--- config.mk ---
export PLATFORM = asap7
export DESIGN_NAME = mem_c_deskew_flat
export DESIGN_NICKNAME = d
export VERILOG_FILES = /design/src/rtl/mem_c_deskew_if.sv /design/src/rtl/mem_c_deskew.sv /design/src/flat_wrapper.sv
export SDC_FILE = /design/constraint.sdc
export NUM_CORES = 1
export LEC_CHECK = 0
export ABC_AREA = 1
export BUFFER_PORTS_ARGS = -buffer_cell BUFx4_ASAP7_75t_R
export CORE_UTILIZATION = 55
export CORNER = WC
export CTS_CLUSTER_SIZE = 25
export DETAILED_ROUTE_END_ITERATION = 16
export GPL_TIMING_DRIVEN = 0
export MAX_ROUTING_LAYER = M5
export PLACE_DENSITY = 0.73
export SLEW_MARGIN = 30
export SYNTH_ARGS = -nofsm -noshare
export SYNTH_HDL_FRONTEND = slang
export SYNTH_SLANG_ARGS = --single-unit
export TNS_END_PERCENT = 20
--- constraint.sdc ---
# times in ps, capacitances in fF
create_clock -name clk -period 980 [get_ports clk]
set_clock_uncertainty 10 [all_clocks]
set_input_delay 294 -clock clk [delete_from_list [all_inputs] [get_ports clk]]
set_output_delay 294 -clock clk [all_outputs]
set_load 2 [all_outputs]
--- src/rtl/mem_c_deskew_if.sv ---
// Bus bundle for mem_c_deskew: capture side (start/in_en/Cin/busy/done)
// and row readback side (rd_en/rd_row/Cout/rd_valid).
interface mem_c_deskew_if #(
    parameter int BITS_C = 16,
    parameter int DIM    = 8
);
    localparam int RW = (DIM > 1) ? $clog2(DIM) : 1;

    logic                         start;
    logic                         in_en;
    logic [DIM-1:0][BITS_C-1:0]   Cin;
    logic                         busy;
    logic                         done;
    logic                         rd_en;
    logic [RW-1:0]                rd_row;
    logic [DIM-1:0][BITS_C-1:0]   Cout;
    logic                         rd_valid;

    modport master (
        output start, in_en, Cin, rd_en, rd_row,
        input  busy, done, Cout, rd_valid
    );

    modport slave (
        input  start, in_en, Cin, rd_en, rd_row,
        output busy, done, Cout, rd_valid
    );
endinterface

--- src/rtl/mem_c_deskew.sv ---
// Un-skews the diagonal C vectors leaving the systolic array into a DIM x DIM
// buffer and serves whole rows by index. Optional macro: MEMC_EARLY_RD_EN.
module mem_c_deskew #(
    parameter int BITS_C = 16,
    parameter int DIM    = 8
) (
    input  logic           clk,
    input  logic           rst_n,
    mem_c_deskew_if.slave  bus
);
    localparam int RW = (DIM > 1) ? $clog2(DIM) : 1;
    localparam int KW = $clog2(2 * DIM);
    localparam logic [KW-1:0] K_LAST = KW'(2 * DIM - 2);

    typedef enum logic [1:0] {
        IDLE    = 2'd0,
        CAPTURE = 2'd1,
        FULL    = 2'd2
    } state_t;

    typedef logic [DIM-1:0][BITS_C-1:0] row_t;

    state_t                    state_r, state_nxt_s;
    logic [KW-1:0]             k_r, k_nxt_s;
    logic                      wr_en_s;
    logic [KW-1:0]             wr_slot_s;
    logic                      busy_nxt_s, done_nxt_s, rd_ok_s, row_in_range_s;
    row_t                      rd_data_s;
    row_t                      mem_r [DIM];
    logic                      busy_r, done_r, rd_valid_r;
    row_t                      cout_r;

`ifdef MEMC_EARLY_RD_EN
    // Row r is final once slot r+DIM-1 has been accepted, i.e. r+DIM-1 < k.
    function automatic logic row_complete(input logic [RW-1:0] row, input logic [KW-1:0] k);
        logic [KW:0] last_slot;
        last_slot = (KW+1)'(row) + (KW+1)'(DIM - 1);
        return last_slot < {1'b0, k};
    endfunction
`endif

    // A start in CAPTURE restarts the pass, so same-cycle data lands in slot 0.
    assign wr_en_s   = (state_r == CAPTURE) && bus.in_en;
    assign wr_slot_s = bus.start ? {KW{1'b0}} : k_r;

    // State and skew-counter register.
    always_ff @(posedge clk) begin
        if (!rst_n) begin
            state_r <= IDLE;
            k_r     <= {KW{1'b0}};
        end else begin
            state_r <= state_nxt_s;
            k_r     <= k_nxt_s;
        end
    end

    // Next-state and next-slot logic.
    always_comb begin
        state_nxt_s = state_r;
        k_nxt_s     = k_r;
        case (state_r)
            IDLE, FULL: begin
                if (bus.start) begin
                    state_nxt_s = CAPTURE;
                    k_nxt_s     = {KW{1'b0}};
                end else begin
                    state_nxt_s = state_r;
                end
            end
            CAPTURE: begin
                if (wr_en_s) begin
                    k_nxt_s = wr_slot_s + KW'(1);
                end else if (bus.start) begin
                    k_nxt_s = {KW{1'b0}};
                end else begin
                    k_nxt_s = k_r;
                end
                if (!bus.start && wr_en_s && (k_r == K_LAST)) begin
                    state_nxt_s = FULL;
                end else begin
                    state_nxt_s = CAPTURE;
                end
            end
            default: begin
                state_nxt_s = IDLE;
                k_nxt_s     = {KW{1'b0}};
            end
        endcase
    end

    // Output decode: status flags, read qualification and row select.
    always_comb begin
        busy_nxt_s     = (state_nxt_s == CAPTURE);
        done_nxt_s     = wr_en_s && (wr_slot_s == K_LAST);
        row_in_range_s = ({1'b0, bus.rd_row} < (RW+1)'(DIM));
        rd_ok_s        = 1'b0;
        case (state_r)
            FULL: rd_ok_s = bus.rd_en;
`ifdef MEMC_EARLY_RD_EN
            CAPTURE: rd_ok_s = bus.rd_en && row_complete(bus.rd_row, k_r);
`else
            CAPTURE: rd_ok_s = 1'b0;
`endif
            default: rd_ok_s = 1'b0;
        endcase
        if (row_in_range_s) begin
            rd_data_s = mem_r[bus.rd_row];
        end else begin
            rd_data_s = '0;
        end
    end

    // Buffer write: lane c at slot k belongs to row k-c, only inside the window.
    always_ff @(posedge clk) begin
        for (int r = 0; r < DIM; r++) begin
            for (int c = 0; c < DIM; c++) begin
                if (wr_en_s && (wr_slot_s == KW'(r + c))) begin
                    mem_r[r][c] <= bus.Cin[c];
                end
            end
        end
    end

    // Registered outputs; Cout holds its last row when no read is honoured.
    always_ff @(posedge clk) begin
        if (!rst_n) begin
            busy_r     <= 1'b0;
            done_r     <= 1'b0;
            rd_valid_r <= 1'b0;
            cout_r     <= '0;
        end else begin
            busy_r     <= busy_nxt_s;
            done_r     <= done_nxt_s;
            rd_valid_r <= rd_ok_s;
            if (rd_ok_s) begin
                cout_r <= rd_data_s;
            end
        end
    end

    assign bus.busy     = busy_r;
    assign bus.done     = done_r;
    assign bus.rd_valid = rd_valid_r;
    assign bus.Cout     = cout_r;
endmodule
--- src/flat_wrapper.sv ---
// flat-port wrapper written by rule: the top's interface ports become plain ports
module mem_c_deskew_flat 
#(
    parameter int BITS_C = 16,
    parameter int DIM    = 8
)
  (clk, rst_n, bus_start, bus_in_en, bus_Cin, bus_rd_en, bus_rd_row, bus_busy, bus_done, bus_Cout, bus_rd_valid);
  mem_c_deskew_if #(.BITS_C(BITS_C), .DIM(DIM)) bus_i ();
  input  logic clk;
  input  logic rst_n;
  input wire logic [$bits(bus_i.start)-1:0] bus_start;
  input wire logic [$bits(bus_i.in_en)-1:0] bus_in_en;
  input wire logic [$bits(bus_i.Cin)-1:0] bus_Cin;
  input wire logic [$bits(bus_i.rd_en)-1:0] bus_rd_en;
  input wire logic [$bits(bus_i.rd_row)-1:0] bus_rd_row;
  output wire logic [$bits(bus_i.busy)-1:0] bus_busy;
  output wire logic [$bits(bus_i.done)-1:0] bus_done;
  output wire logic [$bits(bus_i.Cout)-1:0] bus_Cout;
  output wire logic [$bits(bus_i.rd_valid)-1:0] bus_rd_valid;
  assign bus_i.start = bus_start;
  assign bus_i.in_en = bus_in_en;
  assign bus_i.Cin = bus_Cin;
  assign bus_i.rd_en = bus_rd_en;
  assign bus_i.rd_row = bus_rd_row;
  assign bus_busy = bus_i.busy;
  assign bus_done = bus_i.done;
  assign bus_Cout = bus_i.Cout;
  assign bus_rd_valid = bus_i.rd_valid;
  mem_c_deskew #(.BITS_C(BITS_C), .DIM(DIM)) u_core (.clk(clk), .rst_n(rst_n), .bus(bus_i));
endmodule
# Word-level counts from Yosys, hierarchy flattened

Memory sizes are Yosys's and may differ from the RTL's. A register that Yosys moved wholly into a read port is not among the register bits.
Index checks and enable logic that the tools add are counted.

Output and inout bits: 131
Memories kept: 1
Register bits after elaboration: 9
Memory bits (writable): 1024
Logic and storage cells: 85

Muxes and demuxes: 37
Reductions and logical operators: 23
Add/sub/neg operators: 1
Equal/unequal tests: 18

Memory list:

| memory       | words | width | rd ports | clocked after Yosys merged registers in | wr ports | line               | source |
|---|---|---|---|---|---|---|---|
| u_core.mem_r | 8     | 128   | 1        | 1                                       | 8        | mem_c_deskew.sv:29 | `row_t mem_r [DIM];` |

Operator list:

| cell                                                                   | count |
|---|---|
| 4-bit equality test (second input constant)                            | 8 |
| 1-bit two-way mux                                                      | 31 |
| 1-bit logical AND                                                      | 18 |
| 4-bit by 3-bit equality test with 1-bit output (second input constant) | 4 |
| 4-bit by 2-bit equality test with 1-bit output (second input constant) | 2 |
| 4-bit two-way mux                                                      | 2 |
| 4-bit one-hot mux with 2 select lines                                  | 1 |
| 4-bit by 1-bit adder with 4-bit output (second input constant)         | 1 |
| 2-bit by 1-bit equality test with 1-bit output (second input constant) | 2 |
| 4-bit by 1-bit equality test with 1-bit output (second input constant) | 1 |
| 4-bit zero test                                                        | 1 |
| 2-bit two-way mux                                                      | 2 |
| 2-bit one-hot mux with 2 select lines                                  | 1 |
| 2-bit equality test (second input constant)                            | 1 |
| 1-bit zero test                                                        | 2 |
| 2-bit zero test                                                        | 1 |
| 2-bit OR reduction                                                     | 1 |

# Depth between registers and ports, before layout

Gate-level depths: netlist of run 1.

Depth in word-level cells: 7
Depth in mapped cells: 10
Gate-level depth less buffers: 7

# Worst setup path before layout of run 1

Ideal clock, no wire load.

Path kind: input port to flip-flop
Start point: in bus_start
End point: mem u_core.mem_r[0][100] (netlist name)
Data arrival time: 610.2 ps
Slack: 330.0 ps
Cell stages on the path: 9
Data required time: 940.2 ps
Path through: BUFx3 -> INVx1 -> NAND2x1 -> NOR2x2 -> INVx3 -> BUFx3 -> BUFx2 -> OAI21x1 -> OAI21x1

RTL lines:

| item               | line               | source |
|---|---|---|
| start: declaration | flat_wrapper.sv:11 | `input wire logic [$bits(bus_i.start)-1:0] bus_start;` |
| end: declaration   | mem_c_deskew.sv:29 |  |

==> impl_metrics.json, run 1 <==
{
  "cts_setup_buffers": 0,
  "fin_total_pwr_w": 0.002236,
  "diodes": 0,
  "cp_num_buf_inv": 4,
  "cpMostUsedCell": "BUFx2",
  "grt_max_degree": 24,
  "critPathMaxStageDelay_ps": 111,
  "htree_levels": 3,
  "ctsResizeCount": 0,
  "areaGrowthSynthToFinish_pct": 7.308,
  "report.final.slew_viol_count": 0,
  "hpwl_mm": 20.35,
  "ys_seq_area_share_pct": 36.99,
  "finalCritPeriodShare_pct": 68.04,
  "leakage_nw": 12230,
  "utilization_pct": 59.51,
  "hold_depth": 3,
  "status": "finished clean",
  "grt_use_total_pct": 22.39,
  "critical_path_required_ps": 1090,
  "r2r-start": "u_core.state_r[0]",
  "layout_setup_ws_ps": 313.2,
  "min_to": "u_core.mem_r[2][70]",
  "worstPathArrival_ps": 777,
  "dieArea_um2": 1830,
  "hold_buffers": 0,
  "rows": 150,
  "setup-violations-final": 0,
  "peakVddDrop_uv": 1458,
  "syn_area_per_cell_um2": 0.1258,
  "grt_overflow_total": 0,
  "final_cells": 8032,
  "drv_cap": 0,
  "clk_latency_ps": 153,
  "p_per_area_nw_per_um2": 2279,
  "ys_types": 24,
  "ant_nets": 0,
  "grt_pass1_vias": 57400,
  "setup_tns_ps": 0,
  "cts.sinks": 1160,
  "cp-start-kind": "primary input",
  "wl_per_cell_um": 3.366,
  "gp_congestion": 0.7116,
  "netlist_area_um2": 914.5,
  "cp_top_family": "buffers and inverters",
  "clk_pin_slew_worst_paths_ps": 23,
  "rrSetupSlack_ps": 374,
  "crit_path_max_fanout": 10,
  "cts_buffer_depth": 3,
  "tightest_slew_ps": 213.8,
  "hold_viol": 0,
  "yosys_warnings": 1,
  "synth_top_area_cell": "DFFHQNx1",
  "cts_tree": "done",
  "hp-start": "u_core.mem_r[2][70]",
  "die_h_um": 42.78,
  "yosysMostFrequentCell": "OAI21x1",
  "reg2reg_depth": 9,
  "cts_made_buffers": 69,
  "crit_chain": "BUFx2, BUFx2, BUFx2, BUFx2, OAI21x1, NAND2x1, NAND2x1, AOI21x1",
  "synthCells": 7270,
  "synth_ff_type": "DFFHQNx1",
  "fmax_mhz": 1500,
  "nNetsFinal": 7739,
  "drt_wl_total_mm": 27.04,
  "wl_m3_mm": 13.26,
  "relSlewSlack_pct": 33.19,
  "drc_errors": 0,
  "die_x_um": 42.78,
  "synth_top_area_share_pct": 36.99,
  "grt_pass1_wl_mm": 37.94,
  "routed-wl-m4_mm": 3.205,
  "synthTopCellsByCount": "OAI21x1 (1796), DFFHQNx1 (1160), INVx1 (1053)",
  "placed_cells": 7908,
  "ioPinCount": 267,
  "root_buffer": "BUFx8",
  "vias": 67680,
  "drt_iter0_drc": 1042,
  "start_util_pct": 55.46,
  "cp.depth": 8,
  "rsz0062_at_grt": "no",
  "core-area_um2": 1649,
  "slowest_stage": "BUFx2",
  "viasPerCell": 8.426,
  "syn_nets": 7406,
  "min_path_type": "reg -> reg",
  "drtPass1Iterations": 5,
  "r2r-end": "u_core.mem_r[1][92]",
  "async_reset_ff_share_pct": 0,
  "critical_path_class": "in -> reg",
  "fin_crit_ps": 666.8,
  "dp_slack_ps": 185.2,
  "io_buffers": 262,
  "drive_gt1_share_pct": 13.22,
  "end_kind": "flip-flop",
  "m2_length_mm": 9.999,
  "synthTopCellsByArea": "DFFHQNx1 (37%), OAI21x1 (23%), AOI21x1 (9.3%)",
  "ys_ff_latch": 1160
}
worst max path at each step:
stage                                 start                    to  slack (ps)
after floorplan                   bus_start  u_core.mem_r[0][100]         330
after global placement        bus_rd_row[1]  u_core.bus.Cout[127]         182
after detailed placement      bus_rd_row[1]  u_core.bus.Cout[127]         185
after CTS                 u_core.state_r[0]              bus_busy         320
after global routing      u_core.state_r[0]              bus_busy         309
final                         bus_rd_row[1]   u_core.bus.Cout[63]         313
sequential cells by signal, indices dropped and copies added (netlist names):
signal,flops
u_core.bus.Cout,128
u_core.bus.done,1
u_core.mem_r,1024
u_core.bus.rd_valid,1
u_core.k_r,4
u_core.state_r,2
metal layers:
layer / track usage, % / share of wire [%] / vias to the layer above
M4: 3.492 / 12 / 457
M6: - / 0 / 0
M7: - / 0 / -
M3: 35.59 / 49 / 4880
M1: - / - / 24030
M5: 2.623 / 2.1 / 0
M2: 41.86 / 37 / 38310
kinds of logic after synthesis:
group	after synthesis	share of synthesized area, %
compound gates	2907	35.88
buf+inv	1660	10.22
simple gates	1543	16.92
flops	1160	36.99
cell usage in the layout (no fill, tap or decap), types with 9 or more instances in the layout:
master    instances
AO21x1          375
AOI21x1         732
BUFx16f          64
BUFx2           470
BUFx3           106
BUFx4           267
BUFx4f           36
BUFx6f           11
BUFx8             9
DFFHQNx1       1160
INVx1          1053
INVx3            16
NAND2x1         921
NAND3x1         256
NOR2x1          347
OAI21x1        1796
where the power goes:
part | internal, W | leakage (nW) | switching [W]
Sequential | 0.00112 | 3120 | 0.00000632
Combinational | 0.0000622 | 8500 | 0.000168
Clock | 0.000464 | 607 | 0.000405
Total | 0.00164 | 12200 | 0.000579
stage by stage:
stage	instance area, um2	hold slack (ps)
floorplan	914.5	81.17
global route	981.3	86.19
global placement	952.2	82.35
detailed placement	952.2	83.36
finish	981.3	82.96
CTS	981.3	83.44
worst min-delay path, delay by kind of cell, from the launching register on:
family	cells	cell delay, ps
AO/OA/AOI/OAI	2	24
buffers and inverters	1	19
flip-flops	1	71
area by class of cell:
type | instances | area (um2)
clock inverter | 13 | 1.196
buffer | 601 | 46.96
inverter | 1059 | 46.50
timing repair buffer | 262 | 26.74
tap | 376 | 10.96
multi-input combinational | 4450 | 482.8
clock buffer | 111 | 27.94
sequential | 1160 | 338.3
fill | 8874 | 667.7
Note: power is estimated with default switching activity, not from simulation.
==> run 2: changes to the inputs <==
--- a/config.mk
+++ b/config.mk
@@ -5,7 +5,7 @@
 export SDC_FILE = /design/constraint.sdc
 export NUM_CORES = 1
 export LEC_CHECK = 0
-export ABC_AREA = 1
+export ABC_AREA = 0
 export BUFFER_PORTS_ARGS = -buffer_cell BUFx4_ASAP7_75t_R
 export CORE_UTILIZATION = 55
 export CORNER = WC
@@ -13,7 +13,7 @@
 export DETAILED_ROUTE_END_ITERATION = 16
 export GPL_TIMING_DRIVEN = 0
 export MAX_ROUTING_LAYER = M5
-export PLACE_DENSITY = 0.73
+export PLACE_DENSITY = 0.74
 export SLEW_MARGIN = 30
 export SYNTH_ARGS = -nofsm -noshare
 export SYNTH_HDL_FRONTEND = slang
==> constraint.sdc (replaced) <==
# times in ps, capacitances in fF
create_clock -name clk -period 622 [get_ports clk]
set_clock_uncertainty 10 [all_clocks]
set_input_delay 186.6 -clock clk [delete_from_list [all_inputs] [get_ports clk]]
set_output_delay 186.6 -clock clk [all_outputs]
set_load 2 [all_outputs]
==> run 2 against run 1 <==
Compared with the run above: register-to-register slack got worse by 290 ps; die area is 14% lower; combinational power increased by 30%; non-clock buffer count decreased by 50; total power is 54% higher; synthesized cell count decreased by 17%; highest routed layer unchanged.
==> impl_metrics.json, run 2 <==
{
  "ctsResizeCount": 0,
  "utilization_pct": 59.87,
  "cts_tree": "done",
  "ys_ff_latch": 1160,
  "synth_ff_type": "DFFHQNx1",
  "die_x_um": 39.72,
  "fin_crit_ps": 555.6,
  "drtPass1Iterations": 5,
  "synthTopCellsByCount": "AO21x1 (1469), DFFHQNx1 (1160), INVx1 (680)",
  "final_area_um2": 847.0,
  "rsz0062_at_grt": "no",
  "start_util_pct": 55.33,
  "layout_common_cells": "AO21x1 (1469), DFFHQNx1 (1160), INVx1 (680)",
  "final_cells": 6773,
  "viasPerCell": 8.639,
  "synth_top_area_share_pct": 43.22,
  "synthCells": 6048,
  "hold_viol": 0,
  "netlist_area_um2": 782.7,
  "vias": 58510,
  "drc_errors": 0,
  "ys_seq_area_share_pct": 43.22,
  "ant_nets": 0,
  "dp_slack_ps": -0.2908,
  "setup-violations-final": 0,
  "report.final.slew_viol_count": 0,
  "placed_cell_area_um2": 819.6,
  "drv_cap": 0,
  "clk_latency_ps": 155,
  "cts_made_buffers": 66,
  "placed_cells": 6658,
  "peakVddDrop_uv": 3052,
  "diodes": 0,
  "grt_pass1_wl_mm": 31.83,
  "layout_commonest_cell": "AO21x1",
  "crit_path_max_fanout": 10,
  "grt_max_degree": 25,
  "p_per_area_nw_per_um2": 4060,
  "async_reset_ff_share_pct": 0,
  "hold_buffers": 0,
  "htree_levels": 3,
  "fin_total_pwr_w": 0.003439,
  "drive_gt1_share_pct": 25.53,
  "synthTopCellsByArea": "DFFHQNx1 (43%), AO21x1 (16%), AOI21x1 (9.4%)",
  "critical_path_class": "reg -> out",
  "nFillCells": 7479,
  "min_path_type": "in -> reg",
  "drt_wl_total_mm": 22.41,
  "io_buffers": 262,
  "synth_top_area_cell": "DFFHQNx1",
  "cts_buffer_depth": 3,
  "end_kind": "output port",
  "layout_setup_ws_ps": 66.41,
  "grt_overflow_total": 0,
  "leakage_nw": 11970,
  "drt_iter0_drc": 1561,
  "fmax_mhz": 1800,
  "relSlewSlack_pct": 39.79,
  "largest_register": "u_core.mem_r",
  "root_buffer": "BUFx8",
  "core-area_um2": 1415,
  "cts_setup_buffers": 0,
  "syn_area_per_cell_um2": 0.1294,
  "worstPathArrival_ps": 359,
  "ioPinCount": 267,
  "yosysMostFrequentCell": "AO21x1",
  "yosys_warnings": 1,
  "largest_reg_flops": 1024,
  "ys_types": 36,
  "critical_path_required_ps": 425,
  "die_h_um": 39.72,
  "cp-start-kind": "flip-flop",
  "syn_nets": 6184,
  "wl_per_cell_um": 3.309,
  "nNetsFinal": 6514,
  "dieArea_um2": 1578,
  "grt_pass1_vias": 50220,
  "area.sequential_um2": 338.3,
  "hpwl_mm": 16.32,
  "finalCritPeriodShare_pct": 89.32,
  "gp_congestion": 0.7139,
  "multi_input_comb_area_um2": 359.0,
  "status": "finished clean",
  "tightest_slew_ps": 192.7,
  "grt_use_total_pct": 21.59,
  "clk_pin_slew_worst_paths_ps": 25,
  "rows": 139,
  "cts.sinks": 1160,
  "areaGrowthSynthToFinish_pct": 8.215
}
[run 2: report_power, final]
| part | internal (W) | switching (W) | total [W] |
|---|---|---|---|
| logic | 0.000134 | 0.000169 | 0.000311 |
| registers | 0.00179 | 0.0000215 | 0.00181 |
| clock network | 0.000698 | 0.000617 | 0.00132 |
[run 2: critical path: stages, from the launching register on]
cell	delay, ps
DFFHQNx1	96
INVx2	25
BUFx6f	36
BUFx4	47
[run 2: final timing paths]
check                 startpoint  depth (start not counted)  slack [ps]             endpoint
min                  bus_Cin[12]                          2          75  u_core.mem_r[2][12]
min reg2reg  u_core.mem_r[3][41]                          2          87  u_core.mem_r[3][41]
max            u_core.state_r[0]                          3          66             bus_busy
max reg2reg    u_core.state_r[1]                          7          79  u_core.bus.Cout[64]
[run 2: cells by family (layout without fill, tap and decap cells)]
logic type | Yosys count | in the layout | synth area share, %
flops | 1160 | 1160 | 43.22
buf+inv | 1233 | 1610 | 10.91
simple gates | 836 | 836 | 9.523
compound gates | 2819 | 2819 | 36.35
[run 2: layer usage]
metal | track usage, % | wire length, um
M3 | 34.30 | 10920
M4 | 3.799 | 2907
M2 | 39.90 | 8049
M7 | - | 0
M6 | - | 0
M5 | 2.752 | 529
[run 2: stage by stage]
stage / TNS (ps) / hold WS [ps]
after floorplan: 0 / 84.85
after global placement: 0 / 86.47
after detailed placement: -0.9215 / 86.54
after CTS: 0 / 66.70
after global routing: 0 / 63.02
final: 0 / 74.55
[run 2: final cells by class]
class | count | area share (%)
sequential | 1160 | 39.94
clock inverter | 9 | 0.09812
buffer | 551 | 6.557
tap | 348 | 1.198
clock buffer | 106 | 3.138
timing repair buffer | 262 | 3.157
multi-input combinational | 3655 | 42.39
inverter | 682 | 3.525
==> run 3: changes to the inputs <==
==> constraint.sdc (replaced) <==
# times in ps, capacitances in fF
create_clock -name clk -period 622 [get_ports clk]
set_clock_uncertainty 10 [all_clocks]
set_input_delay 62.2 -clock clk [delete_from_list [all_inputs] [get_ports clk]]
set_output_delay 62.2 -clock clk [all_outputs]
set_load 2 [all_outputs]
==> run 3 against run 2 <==
Compared with the run above: clock power about the same; critical path depth rose by 4; flip-flop and latch count unchanged; highest routed layer unchanged.
==> impl_metrics.json, run 3 (same netlist as run 2, synthesis figures left out) <==
{
  "rows": 139,
  "clk_latency_ps": 156,
  "die_h_um": 39.72,
  "viasPerCell": 8.510,
  "drv_cap": 0,
  "clk_pin_slew_worst_paths_ps": 28,
  "worstPathArrival_ps": 658,
  "areaGrowthSynthToFinish_pct": 11.05,
  "min_path_type": "in -> reg",
  "critical_path_required_ps": 736,
  "relSlewSlack_pct": 39.48,
  "io_buffers": 262,
  "largest_reg_flops": 1024,
  "ant_nets": 0,
  "p_comb_share_pct": 9.8,
  "drc_errors": 0,
  "p_int_w": 0.002638,
  "placed_cell_area_um2": 819.6,
  "drt_wl_total_mm": 22.90,
  "tightest_slew_ps": 193.7,
  "htree_levels": 3,
  "grt_overflow_total": 0,
  "die_x_um": 39.72,
  "hold_buffers": 304,
  "p_sw_share_pct": 23.55,
  "cts_made_buffers": 66,
  "pwr-share-seq_pct": 52.3,
  "report.final.slew_viol_count": 0,
  "crit_path_max_fanout": 10,
  "nNetsFinal": 6818,
  "largest_register": "u_core.mem_r",
  "peakVddDrop_uv": 3039,
  "start_util_pct": 55.33,
  "crit_chain": "BUFx3, INVx1, AND3x1, BUFx3, BUFx3, OA21x2, OA21x2",
  "drive_gt1_share_pct": 28.89,
  "cts_tree": "done",
  "setup-violations-final": 0,
  "gp_congestion": 0.7139,
  "grt_pass1_vias": 51640,
  "layout_commonest_cell": "AO21x1",
  "p_per_area_nw_per_um2": 3989,
  "status": "finished clean",
  "critPathMaxStageDelay_ps": 89,
  "hold_viol": 0,
  "fin_crit_ps": 543.7,
  "rrSetupSlack_ps": 78,
  "cp-start-kind": "flip-flop",
  "grt_use_total_pct": 22.10,
  "layout_common_cells": "AO21x1 (1469), DFFHQNx1 (1160), INVx1 (680)",
  "hpwl_mm": 16.32,
  "final_area_um2": 869.1,
  "core-area_um2": 1415,
  "fmax_mhz": 1839,
  "critical_path_class": "reg -> reg",
  "finalCritPeriodShare_pct": 87.41,
  "grt_max_degree": 25,
  "drt_iter0_drc": 1558,
  "cts_setup_buffers": 0,
  "grt_pass1_wl_mm": 32.60,
  "dieArea_um2": 1578,
  "cts.sinks": 1160,
  "root_buffer": "BUFx8",
  "drtPass1Iterations": 5,
  "end_kind": "flip-flop",
  "rsz0062_at_grt": "no",
  "slowest_stage": "DFFHQNx1",
  "vias": 60220,
  "switching_power_w": 0.0008164,
  "setup_tns_ps": 0,
  "ioPinCount": 267,
  "diodes": 0,
  "leakage_nw": 12250,
  "clockPowerShare_pct": 37.9,
  "ctsResizeCount": 0,
  "cpMostUsedCell": "BUFx3",
  "cts_buffer_depth": 3,
  "wl_per_cell_um": 3.236
}
==> run 3: changes by cell type in the layout (fill, tap and decap cells not counted) <==
cell   change
BUFx2    +304
==> run 3: layout make-up <==
| type | count | area (um2) |
|---|---|---|
| buffer | 551 | 55.54 |
| clock buffer | 106 | 26.58 |
| clock inverter | 9 | 0.8311 |
| fill | 7488 | 545.5 |
| inverter | 682 | 29.86 |
| multi-input combinational | 3655 | 359.0 |
| sequential | 1160 | 338.3 |
| tap | 348 | 10.15 |
| timing repair buffer | 566 | 48.90 |
==> run 3: metrics by stage <==
step | cells | util [%] | hold WS [ps] | setup WS (ps) | total power, W
final | 7077 | 61.44 | 10.67 | 78.31 | 0.003467
after global routing | 7077 | 61.44 | 0.6449 | 77.86 | 0.003518
after CTS | 7077 | 61.44 | 1.884 | 94.60 | 0.003455
after detailed placement | 6658 | 57.94 | 86.54 | 107.6 | 0.002175
after global placement | 6658 | 57.94 | 86.47 | 105.1 | 0.002174
after floorplan | 6048 | - | 64.92 | 205.1 | 0.002083
==> run 3: per-layer routing <==
| metal | track usage, % | routed length (um) | vias to the layer above |
|---|---|---|---|
| M3 | 35.36 | 11210 | 4752 |
| M2 | 40.72 | 8122 | 33360 |
| M6 | - | 0 | 0 |
| M1 | - | - | 21690 |
| M4 | 3.707 | 3029 | 417 |
| M5 | 2.767 | 535 | 0 |
| M7 | - | 0 | - |
==> run 3: path summary, 6_finish.rpt <==
| kind | start | to | depth (start not counted) |
|---|---|---|---|
| setup / recovery | u_core.state_r[1] | u_core.bus.Cout[62] | 7 |
| hold / removal | bus_Cin[17] | u_core.mem_r[3][17] | 4 |
| setup reg to reg | u_core.state_r[1] | u_core.bus.Cout[62] | 7 |
| hold reg to reg | u_core.mem_r[5][2] | u_core.mem_r[5][2] | 2 |
==> run 3: power by group through the flow <==
| stage | sequential (W) | clock (W) | combinational (W) |
|---|---|---|---|
| 6_report | 0.00181 | 0.00132 | 0.000339 |
| 5_1_grt | 0.00181 | 0.00136 | 0.000348 |
| 3_5_place_dp | 0.00187 | 0 | 0.000304 |
| 3_3_place_gp | 0.00187 | 0 | 0.000303 |
| 4_1_cts | 0.00181 | 0.00131 | 0.000333 |
| 2_1_floorplan | 0.00187 | 0 | 0.000214 |
==> run 3: critical path, delay by kind of cell (launching register included) <==
| family | cells | cell delay, ps |
|---|---|---|
| buffers and inverters | 4 | 246 |
| AND/OR/NAND/NOR | 1 | 79 |
| flip-flops | 1 | 89 |
| AO/OA/AOI/OAI | 2 | 74 |
